[src/rtl/wrap_event_pkg.sv]
// Shared types for the wrap event monitor: record layout, FSM states and drop-counter width.
package wrap_event_pkg;
  localparam int W_DEF  = 10;
  localparam int E_DEF  = 4;
  localparam int DROP_W = 8;

  typedef struct packed {
    logic [E_DEF-1:0] epoch;
    logic [W_DEF-1:0] peak;
  } wrap_rec_t;

  typedef enum logic {
    IDLE = 1'b0,
    RUN  = 1'b1
  } mon_state_e;
endpackage

[src/rtl/wrap_event_monitor_if.sv]
// Counter sample input, record stream output and status of the wrap event monitor.
interface wrap_event_monitor_if #(
  parameter int W     = 10,
  parameter int E     = 4,
  parameter int DEPTH = 4
);
  import wrap_event_pkg::*;
  localparam int LVL_W = $clog2(DEPTH) + 1;

  logic [W-1:0]      cnt_in;
  logic              cnt_vld;
  logic              out_valid;
  logic              out_ready;
  logic [E-1:0]      out_epoch;
  logic [W-1:0]      out_peak;
  logic              overflow;
  logic [DROP_W-1:0] drop_cnt;
  logic [LVL_W-1:0]  level;

  modport master (
    output cnt_in, cnt_vld, out_ready,
    input  out_valid, out_epoch, out_peak, overflow, drop_cnt, level
  );

  modport slave (
    input  cnt_in, cnt_vld, out_ready,
    output out_valid, out_epoch, out_peak, overflow, drop_cnt, level
  );
endinterface

[src/rtl/wrap_rec_fifo.sv]
// Synchronous FIFO for wrap records; pointers carry one extra wrap bit so level = wptr - rptr.
module wrap_rec_fifo
  import wrap_event_pkg::*;
#(
  parameter int REC_W = 14,
  parameter int DEPTH = 4,
  localparam int AW   = $clog2(DEPTH)
) (
  input  logic             clk,
  input  logic             rst,
  input  logic             push,
  input  logic             pop,
  input  logic [REC_W-1:0] din,
  output logic [REC_W-1:0] dout,
  output logic             full,
  output logic             empty,
  output logic [AW:0]      level
);
  localparam logic [AW:0] FULL_LVL = (AW+1)'(DEPTH);
  localparam logic [AW:0] PTR_ONE  = (AW+1)'(1);

  logic [REC_W-1:0] mem [DEPTH];
  logic [AW:0]      wptr;
  logic [AW:0]      rptr;
  logic             do_push;
  logic             do_pop;

  assign level   = wptr - rptr;
  assign empty   = (wptr == rptr);
  assign full    = (level == FULL_LVL);
  assign do_pop  = pop && !empty;
  // When full, a same-edge pop frees the head slot, which is exactly where wptr points.
  assign do_push = push && (!full || do_pop);
  assign dout    = mem[rptr[AW-1:0]];

  always_ff @(posedge clk or posedge rst) begin
    if (rst) begin
      wptr <= '0;
      rptr <= '0;
    end else begin
      if (do_push) wptr <= wptr + PTR_ONE;
      if (do_pop)  rptr <= rptr + PTR_ONE;
    end
  end

  always_ff @(posedge clk) begin
    if (do_push) mem[wptr[AW-1:0]] <= din;
  end
endmodule

[src/rtl/wrap_event_monitor.sv]
// Watches the upstream wrap counter, queues {epoch, peak} for each wrap to zero and
// streams the records out on a valid/ready port with drop accounting.
module wrap_event_monitor
  import wrap_event_pkg::*;
#(
  parameter int W     = 10,
  parameter int E     = 4,
  parameter int DEPTH = 4
) (
  input  logic                 clk,
  input  logic                 rst,
  wrap_event_monitor_if.slave  bus
);
  localparam int AW = $clog2(DEPTH);
  localparam logic [AW:0] FULL_LVL = (AW+1)'(DEPTH);

  typedef struct packed {
    logic [E-1:0] epoch;
    logic [W-1:0] peak;
  } rec_t;
  localparam int REC_W = $bits(rec_t);

  function automatic logic [DROP_W-1:0] sat_inc(input logic [DROP_W-1:0] v);
    return (v == {DROP_W{1'b1}}) ? v : v + DROP_W'(1);
  endfunction

  mon_state_e        state_p0, state_nxt;
  logic [W-1:0]      prev_p0, prev_nxt;
  logic [E-1:0]      epoch_p0, epoch_nxt;
  logic              overflow_p0;
  logic [DROP_W-1:0] drop_cnt_p0;
  logic              wrap;
  logic              pop;
  logic              drop;
  logic              full;
  logic              empty;
  logic              out_valid;
  logic [AW:0]       level;
  rec_t              push_rec;
  rec_t              head_rec;

  always_comb begin
    state_nxt = state_p0;
    prev_nxt  = prev_p0;
    epoch_nxt = epoch_p0;
    wrap      = 1'b0;
    case (state_p0)
      IDLE: begin
        if (bus.cnt_vld && bus.cnt_in != '0) begin
          prev_nxt  = bus.cnt_in;
          state_nxt = RUN;
        end
      end
      RUN: begin
        if (bus.cnt_vld) begin
          if (bus.cnt_in != '0) begin
            prev_nxt = bus.cnt_in;
          end else if (prev_p0 != '0) begin
            wrap      = 1'b1;
            prev_nxt  = '0;
            epoch_nxt = epoch_p0 + E'(1);
          end
        end
      end
      default: state_nxt = IDLE;
    endcase
  end

  assign push_rec  = '{epoch: epoch_p0, peak: prev_p0};
  assign out_valid = !empty;
  assign pop       = out_valid && bus.out_ready;
  // Epoch still advances on a drop so the consumer sees the gap.
  assign drop      = wrap && full && !pop;

  // Stage p0: monitor state, epoch and drop accounting
  always_ff @(posedge clk or posedge rst) begin
    if (rst) begin
      state_p0    <= IDLE;
      prev_p0     <= '0;
      epoch_p0    <= '0;
      overflow_p0 <= 1'b0;
      drop_cnt_p0 <= '0;
    end else begin
      state_p0 <= state_nxt;
      prev_p0  <= prev_nxt;
      epoch_p0 <= epoch_nxt;
      if (drop) begin
        overflow_p0 <= 1'b1;
        drop_cnt_p0 <= sat_inc(drop_cnt_p0);
      end
    end
  end

  wrap_rec_fifo #(
    .REC_W (REC_W),
    .DEPTH (DEPTH)
  ) u_fifo (
    .clk   (clk),
    .rst   (rst),
    .push  (wrap),
    .pop   (pop),
    .din   (push_rec),
    .dout  (head_rec),
    .full  (full),
    .empty (empty),
    .level (level)
  );

  assign bus.out_valid = out_valid;
  assign bus.out_epoch = empty ? '0 : head_rec.epoch;
  assign bus.out_peak  = empty ? '0 : head_rec.peak;
  assign bus.overflow  = overflow_p0;
  assign bus.drop_cnt  = drop_cnt_p0;
  assign bus.level     = level;

  // Shadow state for the invariants; cleared with the rest of the block.
  logic         ovf_q;
  logic         have_pop;
  logic [E-1:0] last_pop_epoch;

  always_ff @(posedge clk or posedge rst) begin
    if (rst) begin
      ovf_q          <= 1'b0;
      have_pop       <= 1'b0;
      last_pop_epoch <= '0;
    end else begin
      ovf_q <= overflow_p0;
      if (pop) begin
        have_pop       <= 1'b1;
        last_pop_epoch <= head_rec.epoch;
      end
    end
  end

  a_level_bound: assert property (@(posedge clk) disable iff (rst) level <= FULL_LVL);
  a_valid_level: assert property (@(posedge clk) disable iff (rst) out_valid == (level != '0));
  a_ovf_sticky:  assert property (@(posedge clk) disable iff (rst) ovf_q |-> overflow_p0);
  a_epoch_seq:   assert property (@(posedge clk) disable iff (rst)
                   (pop && have_pop && !overflow_p0) |-> (head_rec.epoch == last_pop_epoch + E'(1)));

`ifdef FORMAL
  logic past_init = 1'b0;

  always_ff @(posedge clk) begin
    past_init <= 1'b1;
  end

  a_init: assume property (@(posedge clk) !past_init |-> rst);
`endif
endmodule

[src/flat_wrapper.sv]
// flat-port wrapper written by rule: the top's interface ports become plain ports
module wrap_event_monitor_flat import wrap_event_pkg::*;
#(
  parameter int W     = 10,
  parameter int E     = 4,
  parameter int DEPTH = 4
)
  (clk, rst, bus_cnt_in, bus_cnt_vld, bus_out_ready, bus_out_valid, bus_out_epoch, bus_out_peak, bus_overflow, bus_drop_cnt, bus_level);
  wrap_event_monitor_if #(.W(W), .E(E), .DEPTH(DEPTH)) bus_i ();
  input  logic clk;
  input  logic rst;
  input wire logic [$bits(bus_i.cnt_in)-1:0] bus_cnt_in;
  input wire logic [$bits(bus_i.cnt_vld)-1:0] bus_cnt_vld;
  input wire logic [$bits(bus_i.out_ready)-1:0] bus_out_ready;
  output wire logic [$bits(bus_i.out_valid)-1:0] bus_out_valid;
  output wire logic [$bits(bus_i.out_epoch)-1:0] bus_out_epoch;
  output wire logic [$bits(bus_i.out_peak)-1:0] bus_out_peak;
  output wire logic [$bits(bus_i.overflow)-1:0] bus_overflow;
  output wire logic [$bits(bus_i.drop_cnt)-1:0] bus_drop_cnt;
  output wire logic [$bits(bus_i.level)-1:0] bus_level;
  assign bus_i.cnt_in = bus_cnt_in;
  assign bus_i.cnt_vld = bus_cnt_vld;
  assign bus_i.out_ready = bus_out_ready;
  assign bus_out_valid = bus_i.out_valid;
  assign bus_out_epoch = bus_i.out_epoch;
  assign bus_out_peak = bus_i.out_peak;
  assign bus_overflow = bus_i.overflow;
  assign bus_drop_cnt = bus_i.drop_cnt;
  assign bus_level = bus_i.level;
  wrap_event_monitor #(.W(W), .E(E), .DEPTH(DEPTH)) u_core (.clk(clk), .rst(rst), .bus(bus_i));
endmodule
[config.mk]
export PLATFORM = asap7
export DESIGN_NAME = wrap_event_monitor_flat
export DESIGN_NICKNAME = d
export VERILOG_FILES = /design/src/rtl/wrap_event_pkg.sv /design/src/rtl/wrap_event_monitor_if.sv /design/src/rtl/wrap_rec_fifo.sv /design/src/rtl/wrap_event_monitor.sv /design/src/flat_wrapper.sv
export SDC_FILE = /design/constraint.sdc
export NUM_CORES = 1
export LEC_CHECK = 0
export ABC_CLOCK_PERIOD_IN_PS = 428
export BUFFER_PORTS_ARGS = -buffer_cell BUFx3_ASAP7_75t_R
export CAP_MARGIN = 20
export CORE_MARGIN = 1
export CORE_UTILIZATION = 54
export CORNER = TC
export CTS_CLUSTER_DIAMETER = 25
export CTS_CLUSTER_SIZE = 30
export DETAILED_ROUTE_END_ITERATION = 7
export HOLD_SLACK_MARGIN = 2.0
export PLACE_DENSITY = 0.78
export RECOVER_POWER = 50
export REMOVE_ABC_BUFFERS = 1
export SYNTH_ARGS = -nofsm -noshare
export SYNTH_HDL_FRONTEND = slang
export SYNTH_SLANG_ARGS = --single-unit
[constraint.sdc]
# times in ps, capacitances in fF
create_clock -name clk -period 428 [get_ports clk]
set_input_delay 21.4 -clock clk [delete_from_list [all_inputs] [get_ports clk]]
set_output_delay 21.4 -clock clk [all_outputs]
set_load 1 [all_outputs]
==> flow_metrics.tcl, run 1 <==
set metrics [dict create \
    num_rows 40 \
    clk_pin_slew_worst_paths_ps 25 \
    async_flop_share_pct 34.9 \
    final_cell_mix "INVx1, OA21x2, OR4x1" \
    core_area_um2 117 \
    yosysWarnings 1 \
    dp_hpwl_um 773 \
    wl_per_cell_um 1.88 \
    grt_pass1_wl_mm 1.98 \
    cts_tree "done" \
    track_usage_pct 9.21 \
    placed_cell_area_um2 69.0 \
    cp_data_arrival_time_ps 451 \
    clock_sinks 86 \
    viasPerCell 6.93 \
    setup_violations 0 \
    syn_area_per_cell_um2 0.132 \
    portBuffers 40 \
    post_cts_resized 0 \
    fin_crit_ps 399 \
    netlist_area_um2 64.0 \
    drt.antenna.violating_nets 0 \
    gr-total-overflow 0 \
    leakage_uw 0.0640 \
    rr_startpoint "u_core.u_fifo.rptr[0]" \
    final_common_cell "INVx1" \
    dp_slack_ps 30.4 \
    drc 0 \
    ir_drop_uv 4450 \
    htreeDepth 3 \
    die_w_um 12.9 \
    netlist_instances 484 \
    yosys_register_bits 86 \
    worst_pin_slew_ps 261 \
    end_kind "flop" \
    final_core_util_pct 61.5 \
    worstHoldStart "bus_cnt_in[5]" \
    die_area_um2 166 \
    power.density_nw_per_um2 9020 \
    die_h_um 12.9 \
    p_total_uw 650 \
    maxSlewHeadroom_pct 18.4 \
    ys.flop_type "DFFHQNx1" \
    num_antenna_cells 0 \
    setup_ws_ps 29.1 \
    min_period_over_period_pct 93.2 \
    vias 4490 \
    crit_path_max_fanout 14 \
    numCtsBuffers 9 \
    path_class "reg -> reg" \
    stdcell_area_um2 72.1 \
    min_path_type "in -> reg" \
    grt_max_degree 59 \
    multi_input_area_um2 29.2 \
    final_nets 578 \
    ios 41 \
    area_growth_pct 12.7 \
    first_global_vias 4198 \
    worstSkewPairLatency_ps 64 \
    synth_cell_types 29 \
    layout-drive-gt1-share_pct 38.4 \
    ys_seq_area_share_pct 43.3 \
    seq_area_um2 27.7 \
    slew_violations 0 \
    start_kind "flop" \
    root_buffer "BUFx4" \
    clk_path_buf_depth 2 \
    first_pass_iters 3 \
    critical_path_required_ps 480 \
    n_fill_cell 609 \
    first_iter_violations 89 \
    gp_congestion 0.530 \
    status "finished, final reports clean" \
    max_freq_ghz 2.51 \
    start_util_pct 54.6 \
    wirelength_mm 1.22 \
    cap_violations 0 \
    final.setup_skew_ps 4.28 \
    critPathLaunch "u_core.u_fifo.rptr[0]" \
    rsz0062_at_grt "no" \
    hold_viol_final 0 \
]
[Yosys cell counts, drive strengths merged (2+ instances only)]
cell type	number	area share (%)
BUF	35	4.8
OAI21	2	0.36
NOR2	4	0.55
OR4	63	10
OA211	28	5.1
OR2	3	0.41
OR3	5	0.68
AOI21	2	0.36
DFFASRHQN	30	18
AND4	8	1.3
INV	87	5.9
DFFHQN	56	26
OR5	2	0.36
XNOR2	16	4.1
OA21	83	13
AND3	4	0.55
AO31	2	0.73
AO21	4	0.55
NOR3	2	0.71
NAND2	44	6.0
[critical path: stages (launching register included)]
cell and delay (ps):
DFFASRHQNx1 63, INVx1 19, NAND2x1 14, FAx1 73, NAND2x1 33, AO21x1 50
AND4x1 90, OA21x2 41
[layer usage]
metal	track usage [%]	wire (um)	vias to the layer above	share of wire [%]
M7	0	0	-	0
M6	0	0	0	0
M5	2.45	25	0	2.1
M4	2.83	134	30	11
M3	18.8	603	253	50
M2	20.8	453	2449	37
M1	-	-	1758	-
[cell type report]
type,count,share of cell area (%)
Inverter,87,5.28
Tie cell,30,1.82
Sequential cell,86,38.4
Multi-Input combinational cell,275,40.5
Timing Repair Buffer,74,8.48
Tap cell,80,3.24
Clock inverter,3,0.304
Clock buffer,13,1.92
[through the flow]
step / TNS (ps) / hold WS, ps / cells
3_5_place_dp: 0 / 48.2 / 608
5_1_grt: 0 / 7.62 / 648
6_report: 0 / 9.59 / 648
2_1_floorplan: -15950 / 28.2 / 478
4_1_cts: 0 / 9.38 / 648
3_3_place_gp: 0 / 48.0 / 608
[power by group]
part           switching, uW  total (uW)  internal, uW
registers               7.42         239           231
logic                    133         273           140
clock network           79.2         138          59.3
total                    220         650           431
[flip-flops by register name (all words and copies together), names as in the netlist]
signal	count
u_core.u_fifo.mem	56
u_core.prev_p0	10
u_core.bus.drop_cnt	8
u_core.epoch_p0	4
u_core.u_fifo.rptr	3
u_core.u_fifo.wptr	3
u_core.bus.overflow	1
u_core.state_p0	1
[worst paths after layout]
kind,end,slack [ps],cells past startpoint
min reg2reg,u_core.bus.drop_cnt[7],55,1
min in group asynchronous,u_core.state_p0,20,2
max,u_core.u_fifo.mem[1][2],29,7
max reg2reg,u_core.u_fifo.mem[1][2],29,7
min,u_core.prev_p0[5],10,4
max in group asynchronous,u_core.u_fifo.wptr[2],364,2
[what timing repair did]
item / CTS / global route
endpoints found under the hold margin: 13 / 0
setup buffers: 0 / 0
hold buffers: 24 / 0
[kinds of logic after synthesis]
group,Yosys count,synth area share (%)
buffers and inverters,122,10.8
AOI/OAI and AO/OA,121,20.4
xor gates and xnor gates,16,4.15
and+or+nand+nor,137,21.0
adders and majority gates,1,0.319
DFF,86,43.3
other,1,0.0684
No activity file was read; power rests on OpenSTA's default activity.
==> run 2: changes to the inputs <==
CELL_PAD_IN_SITES_DETAIL_PLACEMENT = 0   (was default)
CELL_PAD_IN_SITES_GLOBAL_PLACEMENT = 1   (was default)
CORE_UTILIZATION = 43   (was 54)
PLACE_DENSITY = default   (was 0.78)
PLACE_DENSITY_LB_ADDON = 0.3   (was default)
==> run 2 against run 1 <==
Compared with the run above:
- cell area rose by 0.26%
- clock skew rose by 0.94 ps
- via count fell by 0.36%
- global-route usage fell by 1.3 points
- combinational power rose by 1%
- routed wire length rose by 4.2%
- sequential share of layout area fell by 0.10 points
- critical path type is now reg -> out
==> flow_metrics.tcl, run 2 (synthesized netlist as in run 1, its figures left out) <==
set metrics [dict create \
    ir_drop_uv 1890 \
    final_cell_mix "INVx1, OA21x2, OR4x1" \
    grt_pass1_wl_mm 1.98 \
    cp_data_arrival_time_ps 379 \
    num_antenna_cells 0 \
    maxSlewHeadroom_pct 19.6 \
    cap_violations 0 \
    slew_violations 0 \
    final_common_cell "INVx1" \
    dp_cells 615 \
    worst_pin_slew_ps 257 \
    hold_viol_final 0 \
    rsz0062_at_grt "no" \
    cts_tree "done" \
    min_period_over_period_pct 93.6 \
    clk_path_buf_depth 2 \
    timing.critical_path.mode_cell "BUFx3" \
    fin_crit_ps 401 \
    core_area_um2 144 \
    hold_ws_ps 7.02 \
    worstSkewPairLatency_ps 66 \
    pwr-share-comb_pct 41.6 \
    gr-total-overflow 0 \
    cts_setup_buffers 0 \
    die_w_um 14.2 \
    start_util_pct 44.3 \
    setup_violations 0 \
    ios 41 \
    cp_slowest_cell "FAx1" \
    die_area_um2 202 \
    m3_length_um 623 \
    critPathBufInv 4 \
    stdcell_count 655 \
    grt_max_degree 60 \
    htreeDepth 3 \
    area_growth_pct 12.9 \
    start_kind "flop" \
    critical_path_required_ps 407 \
    drc 0 \
    dp_hpwl_um 784 \
    p_switching_uw 225 \
    drt.antenna.violating_nets 0 \
    max_freq_ghz 2.50 \
    m2_length_um 535 \
    final.setup_skew_ps 5.22 \
    portBuffers 40 \
    num_rows 44 \
    numCtsBuffers 9 \
    track_usage_pct 7.93 \
    path_class "reg -> out" \
    cp_top_family "buffers and inverters" \
    end_kind "output port" \
    crit_path_max_fanout 10 \
    cpPeakStageDelay_ps 70 \
    final_nets 577 \
    seqPwrFrac_pct 35.9 \
    layout-drive-gt1-share_pct 38.4 \
    clock_sinks 86 \
    dr_wl_m4_um 79 \
    path_cells "INVx1 -> NAND2x1 -> FAx1 -> BUFx2 -> NAND3x2 -> BUFx3 -> OA21x2 -> BUFx3" \
    p_sw_share_pct 33.8 \
    wl_per_cell_um 1.93 \
    first_iter_violations 88 \
    n_fill_cell 806 \
    power.share.clock_pct 22.5 \
    intPower_uw 440 \
    min_path_type "in -> reg" \
    clk_pin_slew_worst_paths_ps 28 \
    gp_congestion 0.523 \
    vias 4474 \
    status "finished, final reports clean" \
    first_global_vias 4026 \
    first_pass_iters 4 \
    wirelength_mm 1.27 \
    leakage_uw 0.0634 \
    power.density_nw_per_um2 9200 \
    die_h_um 14.2 \
    root_buffer "BUFx4" \
    largest_register_ffs 56 \
    viasPerCell 6.83 \
]
==> run 2: cell types whose count changed in the layout (fill, tap and decap cells not counted) <==
cell     previous run  this run
BUFx10              1         2
BUFx2              39        42
BUFx3              34        33
BUFx6f              3         0
INVx3               3         2
NAND3x1             1         0
NAND3x2             0         1
==> run 2: metal layers <==
metal	up-vias	track usage [%]	share of wire, %
M5	0	2.49	2.2
M4	31	1.96	6.2
M7	-	0	0
M6	0	0	0
M1	1756	-	-
M2	2493	18.6	42
M3	194	15.6	49
==> run 2: what timing repair did <==
action                     4_1_cts  5_1_grt
hold endpoints to repair        14        0
setup endpoints to repair        0        8
gates resized for setup          0        1
hold buffers                    24        0
==> run 2: power by group through the flow <==
| stage | clock network, uW | logic, uW | registers, uW |
|---|---|---|---|
| after floorplan | 0 | 169 | 275 |
| after global placement | 0 | 274 | 247 |
| after global routing | 158 | 292 | 239 |
| after detailed placement | 0 | 276 | 247 |
| final | 149 | 277 | 238 |
| after CTS | 151 | 280 | 239 |
==> run 2: final timing paths <==
path,end,start,cells after the start,slack [ps]
min in group asynchronous,u_core.prev_p0[5],rst,2,21
max in group asynchronous,u_core.u_fifo.rptr[0],rst,2,367
max,bus_out_peak[0],u_core.u_fifo.rptr[0],8,27
min reg2reg,u_core.bus.drop_cnt[7],u_core.bus.drop_cnt[7],1,55
max reg2reg,u_core.u_fifo.mem[1][4],u_core.u_fifo.rptr[0],8,31
min,u_core.prev_p0[5],bus_cnt_in[5],4,7
==> run 2: worst min-delay path: cells and delay by family <==
| family | cells | cell delay (ps) |
|---|---|---|
| buffers and inverters | 3 | 48 |
| AOI/OAI and AO/OA | 1 | 22 |
==> run 2: final cells by class <==
class	count	area, um^2	area share [%]
tie cells	30	1.31	1.82
flip-flops and latches	86	27.7	38.3
repair buffers	73	5.80	8.03
clock buffers	14	1.59	2.20
well taps	88	2.57	3.55
clock inverters	2	0.146	0.202
inverters	87	3.81	5.27
multi-input cells	275	29.3	40.6
==> run 2: stage by stage <==
| step | utilization (%) | TNS (ps) | cell area (um^2) | setup WS, ps | total power, uW |
|---|---|---|---|---|---|
| 2_1_floorplan | - | -15950 | 62.1 | -212 | 444 |
| 3_3_place_gp | 47.9 | 0 | 69.1 | 44.0 | 521 |
| 3_5_place_dp | 47.9 | 0 | 69.1 | 32.9 | 523 |
| 4_1_cts | 50.3 | 0 | 72.6 | 3.06 | 669 |
| 5_1_grt | 50.1 | 0 | 72.2 | 6.21 | 689 |
| 6_report | 50.1 | 0 | 72.2 | 27.4 | 665 |
==> run 3: changes to the inputs <==
GPL_TIMING_DRIVEN = 0   (was default)
==> run 3 against run 2 <==
Compared with the run above:
- sequential share of layout area down 1.4 points
- clock-buffer cell count up 2
- maximum frequency down 1.3%
- final cell count up 2.3%
- die area unchanged
- clock skew down 0.98 ps
- via count down 1.1%
- critical path type is now reg -> reg
==> flow_metrics.tcl, run 3 (synthesized netlist as in run 1, its figures left out) <==
set metrics [dict create \
    htreeDepth 3 \
    rr_startpoint "u_core.u_fifo.rptr[0]" \
    placed_cell_area_um2 70.0 \
    dp_hpwl_um 797 \
    num_rows 44 \
    power.density_nw_per_um2 9500 \
    cp_data_arrival_time_ps 467 \
    pwr-share-comb_pct 41.7 \
    area_growth_pct 17.2 \
    hold-path-endpoint "u_core.prev_p0[7]" \
    clk_pin_slew_worst_paths_ps 26 \
    min_period_over_period_pct 94.8 \
    m3_length_um 638 \
    core_area_um2 144 \
    cp_slowest_cell "DFFASRHQNx1" \
    start_kind "flop" \
    first_iter_violations 126 \
    max_freq_ghz 2.46 \
    first_pass_iters 4 \
    m2_length_um 515 \
    ir_drop_uv 2490 \
    intPower_uw 484 \
    die_w_um 14.2 \
    dr_wl_m4_um 90 \
    cts_tree "done" \
    crit_path_max_fanout 21 \
    worstSkewPairLatency_ps 64 \
    hold_ws_ps 9.88 \
    slew_violations 0 \
    power.share.clock_pct 24.6 \
    setup_violations 0 \
    rrSetupSlack_ps 22 \
    reg2reg_depth 11 \
    drt.antenna.violating_nets 0 \
    clk_path_buf_depth 2 \
    hold_viol_final 0 \
    layout-drive-gt1-share_pct 40.7 \
    wl_per_cell_um 1.90 \
    portBuffers 40 \
    worst_pin_slew_ps 256 \
    n_fill_cell 784 \
    worstHoldStart "bus_cnt_in[7]" \
    cap_violations 0 \
    num_antenna_cells 0 \
    p_switching_uw 228 \
    maxSlewHeadroom_pct 20.1 \
    gp_congestion 0.520 \
    numCtsBuffers 9 \
    final_core_util_pct 51.9 \
    die_h_um 14.2 \
    final_common_cell "INVx1" \
    path_class "reg -> reg" \
    stdcell_area_um2 75.0 \
    grt_max_degree 31 \
    clock_sinks 86 \
    r2r-end "u_core.u_fifo.mem[2][0]" \
    gr-total-overflow 0 \
    vias 4425 \
    first_global_vias 4096 \
    drc 0 \
    start_util_pct 44.3 \
    seqPwrFrac_pct 33.7 \
    cpPeakStageDelay_ps 75 \
    die_area_um2 202 \
    viasPerCell 6.60 \
    holdPathStages 4 \
    root_buffer "BUFx4" \
    largest_register_ffs 56 \
    final_nets 592 \
    min_path_type "in -> reg" \
    final.setup_skew_ps 4.24 \
    final_cell_mix "INVx1, OA21x2, OR4x1" \
    track_usage_pct 7.97 \
    leakage_uw 0.0692 \
    wirelength_mm 1.27 \
    tns_ps 0 \
    p_sw_share_pct 32.0 \
    ios 41 \
    grt_pass1_wl_mm 1.99 \
    status "finished, final reports clean" \
    critical_path_required_ps 489 \
    path_cells "INVx4 -> NAND2x1 -> FAx1 -> BUFx2 -> NAND2x1 -> AOI21x1 -> BUFx6f -> BUFx10 -> BUFx10 -> OR4x1 -> OA21x2" \
    rsz0062_at_grt "no" \
    end_kind "flop" \
    fin_crit_ps 406 \
]
run 3: final cells by class:
type | count | area (um^2) | area share [%]
sequential | 86 | 27.7 | 36.9
tap | 88 | 2.57 | 3.42
tie | 30 | 1.31 | 1.75
multi-input combinational | 275 | 29.4 | 39.2
inverter | 87 | 3.85 | 5.13
clock buffer | 16 | 2.19 | 2.92
timing repair buffer | 88 | 8.00 | 10.7
run 3: stage by stage:
| step | worst slack, ps | cells | total power [uW] |
|---|---|---|---|
| floorplan | -212 | 478 | 444 |
| global placement | -315 | 606 | 528 |
| detailed placement | -161 | 616 | 531 |
| CTS | 2.16 | 662 | 712 |
| global route | 4.67 | 670 | 738 |
| finish | 22.2 | 670 | 712 |
run 3: how the worst max path moves through the flow:
| stage | from | to | slack [ps] | cells after the start |
|---|---|---|---|---|
| finish | u_core.u_fifo.rptr[0] | u_core.u_fifo.mem[2][0] | 22 | 11 |
| global route | u_core.u_fifo.rptr[0] | u_core.u_fifo.mem[1][1] | 5 | 11 |
| CTS | u_core.u_fifo.rptr[0] | u_core.u_fifo.mem[2][5] | 2 | 11 |
| detailed placement | u_core.u_fifo.rptr[0] | u_core.u_fifo.mem[1][1] | -161 | 7 |
| global placement | u_core.u_fifo.rptr[1] | u_core.u_fifo.mem[3][1] | -315 | 5 |
| floorplan | u_core.u_fifo.rptr[1] | u_core.bus.drop_cnt[6] | -212 | 5 |
run 3: repair_timing:
action,CTS,global route
pin swaps,3,1
hold endpoints to repair,14,0
endpoints found under the setup margin,88,67
gates resized for setup,6,1
setup buffers,6,8
hold buffers,24,0
run 3: power groups by stage:
| stage | Sequential (uW) | Combinational (uW) | Clock (uW) |
|---|---|---|---|
| 6_report | 240 | 297 | 176 |
| 5_1_grt | 240 | 312 | 186 |
| 3_3_place_gp | 283 | 245 | 0 |
| 2_1_floorplan | 275 | 169 | 0 |
| 4_1_cts | 240 | 294 | 178 |
| 3_5_place_dp | 261 | 270 | 0 |
run 3: routing by layer:
layer	part of all wire, %	GRT usage [%]
M7	0	0
M6	0	0
M5	2.0	2.51
M4	7.1	2.17
M3	50	16.2
M2	41	17.9
run 3: worst max-delay path: cells and delay by family (launching register included):
kind,cells,cell delay [ps]
AO/OA/AOI/OAI,2,42
flip-flops,1,75
adder cells (fa/ha/maj),1,59
AND/OR/NAND/NOR,3,76
buffers and inverters,5,142
